### src/rtl/pe_group_instruction.sv
// Group of NUM_PE signed multiply-accumulate elements driven by a single-strobe
// command interface; RUN walks the PEs in index order through one shared multiplier.
module pe_group_instruction #(
    parameter int NUM_PE = 4,
    parameter int DATA_W = 16,
    parameter int ACC_W  = 32
) (
    input  logic        clk,
    input  logic        reset,
    input  logic        clk_en,
    input  logic        start,
    input  logic [2:0]  n,
    input  logic [31:0] dataa,
    input  logic [31:0] datab,
    output logic [31:0] result,
    output logic        done
);

    typedef enum logic [1:0] {IDLE, MAC, RESP} state_t;
    typedef enum logic [2:0] {
        OP_CLEAR, OP_LOAD_W, OP_SET_BIAS, OP_RUN, OP_READ, OP_STATUS, OP_RSVD6, OP_RSVD7
    } op_t;

    localparam logic signed [ACC_W-1:0] ACC_MAX = {1'b0, {(ACC_W-1){1'b1}}};
    localparam logic signed [ACC_W-1:0] ACC_MIN = {1'b1, {(ACC_W-1){1'b0}}};

    state_t state, state_next;
    op_t    op;

    logic signed [DATA_W-1:0]   weight [NUM_PE];
    logic signed [ACC_W-1:0]    acc    [NUM_PE];
    logic        [NUM_PE-1:0]   ovf;
    logic signed [DATA_W-1:0]   x_reg;
    logic        [2:0]          pe_cnt;

    logic                       accept;
    logic                       last_pe;
    logic signed [DATA_W-1:0]   weight_sel;
    logic signed [ACC_W-1:0]    acc_sel;
    logic signed [2*DATA_W-1:0] prod;
    logic signed [ACC_W-1:0]    prod_ext;
    logic        [ACC_W:0]      sum;
    logic                       sum_ovf;
    logic signed [ACC_W-1:0]    sum_sat;

    assign op      = op_t'(n);
    assign accept  = clk_en && start && (state == IDLE);
    assign last_pe = (pe_cnt == 3'(NUM_PE - 1));
    assign done    = (state == RESP);

    always_ff @(posedge clk or negedge reset) begin
        if (!reset) begin
            state <= IDLE;
        end else if (clk_en) begin
            state <= state_next;
        end
    end

    always_comb begin
        state_next = state;
        case (state)
            IDLE:    if (start) state_next = (op == OP_RUN) ? MAC : RESP;
            MAC:     if (last_pe) state_next = RESP;
            RESP:    state_next = IDLE;
            default: state_next = IDLE;
        endcase
    end

    // Shared MAC: select the PE addressed by pe_cnt, add with one guard bit, saturate.
    always_comb begin
        weight_sel = '0;
        acc_sel    = '0;
        for (int unsigned i = 0; i < NUM_PE; i++) begin
            if (pe_cnt == 3'(i)) begin
                weight_sel = weight[i];
                acc_sel    = acc[i];
            end
        end
        prod     = (2*DATA_W)'(weight_sel) * (2*DATA_W)'(x_reg);
        prod_ext = ACC_W'(prod);
        sum      = {acc_sel[ACC_W-1], acc_sel} + {prod_ext[ACC_W-1], prod_ext};
        sum_ovf  = (sum[ACC_W] != sum[ACC_W-1]);
        sum_sat  = sum_ovf ? (sum[ACC_W] ? ACC_MIN : ACC_MAX) : sum[ACC_W-1:0];
    end

    always_ff @(posedge clk or negedge reset) begin
        if (!reset) begin
            for (int unsigned i = 0; i < NUM_PE; i++) begin
                weight[i] <= '0;
                acc[i]    <= '0;
            end
            ovf    <= '0;
            x_reg  <= '0;
            pe_cnt <= '0;
            result <= '0;
        end else if (clk_en) begin
            if (accept) begin
                case (op)
                    OP_CLEAR: begin
                        for (int unsigned i = 0; i < NUM_PE; i++) acc[i] <= '0;
                        ovf    <= '0;
                        result <= '0;
                    end
                    OP_LOAD_W: begin
                        for (int unsigned i = 0; i < NUM_PE; i++)
                            if (datab == 32'(i)) weight[i] <= dataa[DATA_W-1:0];
                        result <= '0;
                    end
                    OP_SET_BIAS: begin
                        for (int unsigned i = 0; i < NUM_PE; i++)
                            if (datab == 32'(i)) acc[i] <= dataa[ACC_W-1:0];
                        result <= '0;
                    end
                    OP_RUN: begin
                        x_reg  <= dataa[DATA_W-1:0];
                        pe_cnt <= '0;
                    end
                    OP_READ: begin
                        result <= '0;
                        for (int unsigned i = 0; i < NUM_PE; i++)
                            if (datab == 32'(i)) result <= 32'(acc[i]);
                    end
                    OP_STATUS: result <= 32'(ovf);
                    default:   result <= '0;
                endcase
            end
            if (state == MAC) begin
                for (int unsigned i = 0; i < NUM_PE; i++) begin
                    if (pe_cnt == 3'(i)) begin
                        acc[i] <= sum_sat;
                        if (sum_ovf) ovf[i] <= 1'b1;
                    end
                end
                if (last_pe) begin
                    pe_cnt <= '0;
                    result <= '0;
                end else begin
                    pe_cnt <= pe_cnt + 3'd1;
                end
            end
        end
    end

endmodule
### config.mk
export PLATFORM = asap7
export DESIGN_NAME = pe_group_instruction
export DESIGN_NICKNAME = d
export VERILOG_FILES = /design/src/rtl/pe_group_instruction.sv
export SDC_FILE = /design/constraint.sdc
export NUM_CORES = 2
export LEC_CHECK = 0
export BUFFER_PORTS_ARGS = -buffer_cell BUFx2_ASAP7_75t_R
export CAP_MARGIN = 20
export CORE_MARGIN = 1
export CORE_UTILIZATION = 55
export CORNER = WC
export CTS_CLUSTER_DIAMETER = 30
export CTS_CLUSTER_SIZE = 30
export DETAILED_ROUTE_END_ITERATION = 8
export PLACE_DENSITY = 0.74
export SYNTH_ARGS = -nofsm -noshare
export SYNTH_HDL_FRONTEND = slang
export SYNTH_SLANG_ARGS = --single-unit
### constraint.sdc
# times in ps, capacitances in fF
create_clock -name clk -period 1990 [get_ports clk]
set_input_delay 199 -clock clk [delete_from_list [all_inputs] [get_ports clk]]
set_output_delay 199 -clock clk [all_outputs]
set_load 5 [all_outputs]
==> flow_summary.ini <==
[hold_path]
holdCritStartpoint = result[27]
min_path_type = reg -> reg

[worst_setup_path]
crit_required_ps = 2075
cp-end-kind = register
cp_max_fo = 40
cpPeakStageDelay_ps = 187
critPathSlowestCell = FAx1
rr_startpoint = pe_cnt[2]
start_kind = register
reg2reg_depth = 25
critPathArrivalTime_ps = 1969
cp_common_cell = FAx1
cp-endpoint = acc[20]
cp-startpoint = pe_cnt[2]
worstReg2RegEnd = acc[20]
crit_type = reg -> reg
reg2reg_slack_ps = 106

[timing]
slew_headroom_pct = 6.24
rsz0062_at_grt = false
drv_slew = 0
worstMarginPinSlew_ps = 300
setup_viol_count_final = 0
fin_crit_ps = 1884
fmax_ghz = 0.531
timing.final.hold_violations = 0
min_period_over_period_pct = 94.7
finClkSkew_ps = 14.2
tns_ps = 0

[floorplanning]
ios = 104
die_h_um = 28.2
core.rowCount = 96
initial_utilization_pct = 55.8
coreArea_um2 = 677
die_area_um2 = 796
die_w_um = 28.2

[logic_synthesis]
synth_most_common_cell = INVx1
yosysSeqAreaShare_pct = 25.0
ys_top_cells_by_count = INVx1, NOR2x1, FAx1, DFFASRHQNx1, BUFx2
syn_area_per_cell_um2 = 0.126
yosys_warnings = 1
synth_top_area_cell = DFFASRHQNx1
synth_top_area_share_pct = 25.0
syn-instance-count = 2989
netlist_area_um2 = 378
synth_cell_types = 49
synth-main-ff-cell = DFFASRHQNx1
ys_ff_latch = 249
async_flop_share_pct = 100
synth_area_leaders = DFFASRHQNx1, FAx1, NOR2x1

[clocking]
clkLatencyLatePin_ps = 120
clock-sinks = 249
h-tree-depth = 1
cts_tree = built
postCtsHoldBufs = 0
numCtsBuffers = 12
post_cts_resized = 0
cts_root_buffer = BUFx8
clock_path_buffers = 3
path_clk_slew_ps = 31
post_cts.repair.setup_buffers = 0

[route]
wire_per_inst_um = 2.98
drc_errors = 0
drt_iter0_drc = 1006
wl_um = 10200
vias = 28800
antenna_left = 0
vias_per_cell = 8.42
first_pass_iters = 4

[layout]
antenna_cells = 0
drive_gt1_share_pct = 25.8
fillers = 3508
largestRegisters = acc: 128 flops, weight: 64 flops, result: 32 flops
num-nets-final = 3525
syn2layout_area_growth_pct = 3.95
top_register = acc
largest_register_ffs = 128

[grt]
grt_pass1_vias = 27100
grt_pass1_wl_um = 15200
m4_usage_pct = 5.86
grt.busiest_layer = M2
grt.m2_usage_pct = 32.6
globalRouteOverflowTotal = 0
grtUsageTotal_pct = 15.2
grt_max_degree = 82
use_m3_pct = 32.1

[placement]
dp_hpwl_um = 7430
gp_congestion = 0.620
placement.io_buffers = 103

[outcome]
status = finished, final reports clean

[run]
cap_violations = 0
[how the worst min path moves through the flow]
stage	depth (start not counted)	slack (ps)	to
3_3_place_gp	1	81	result[30]
2_1_floorplan	1	79	result[24]
6_report	1	82	result[27]
5_1_grt	1	84	result[19]
3_5_place_dp	1	83	result[26]
4_1_cts	1	83	result[27]
[layout by cell type, fill, tap and decap left out, drive strengths merged, types with 64 or more instances in the layout]
cell and count:
NOR2 325, FA 279, AO21 138, INV 618, OA22 64, OA21 89, AO221 97, TIEHI 249
OA211 91, DFFASRHQN 249, XNOR2 91, NAND2 110, OR3 96, BUF 181
[critical path, delay by kind of cell (launching register included)]
family	cells	cell delay (ps)
adders and majority gates	5	516
buffers and inverters	4	176
xor gates and xnor gates	3	223
and+or+nand+nor	4	226
AOI/OAI and AO/OA	9	533
DFF	1	141
[routing by layer]
layer	up-vias	wire length, um
M1	9231	-
M2	16100	2800
M3	3009	5150
M4	366	1800
M5	12	392
M6	2	7
M7	-	12
[cells by family (layout without fill, tap and decap cells)]
logic type               count (synthesis)  in the layout  share of synthesized area (%)
AO/OA/AOI/OAI                          683            683                           22.3
XOR/XNOR                               147            147                           6.27
adder cells (fa/ha/maj)                335            335                           17.0
buffers and inverters                  862            800                           12.4
flip-flops                             249            249                           25.0
other                                    1            249                         0.0116
AND/OR/NAND/NOR                        712            712                           17.0
[area by class of cell]
cell class	count	area (um2)	share of cell area [%]
Clock inverter	1	0.437	0.111
Clock buffer	13	3.73	0.951
Inverter	618	27.1	6.89
Tie cell	249	10.9	2.77
Tap cell	241	7.03	1.79
Timing Repair Buffer	168	12.7	3.23
Multi-Input combinational cell	1877	236	60.2
Sequential cell	249	94.4	24.0
[through the flow]
stage          instances  instance area [um2]  utilization, %  setup slack [ps]  hold WS [ps]
2_1_floorplan       3237                  389               -               195          79.1
3_3_place_gp        3402                  388            57.3               155          81.5
3_5_place_dp        3402                  388            57.3               129          82.7
4_1_cts             3416                  393            58.0               116          82.7
5_1_grt             3416                  393            58.0              35.4          84.3
6_report            3416                  393            58.0               106          81.8
Power is left out: the tool's default activity adds up to more than one toggle a clock period on the data nets, which glitch-free logic cannot reach.
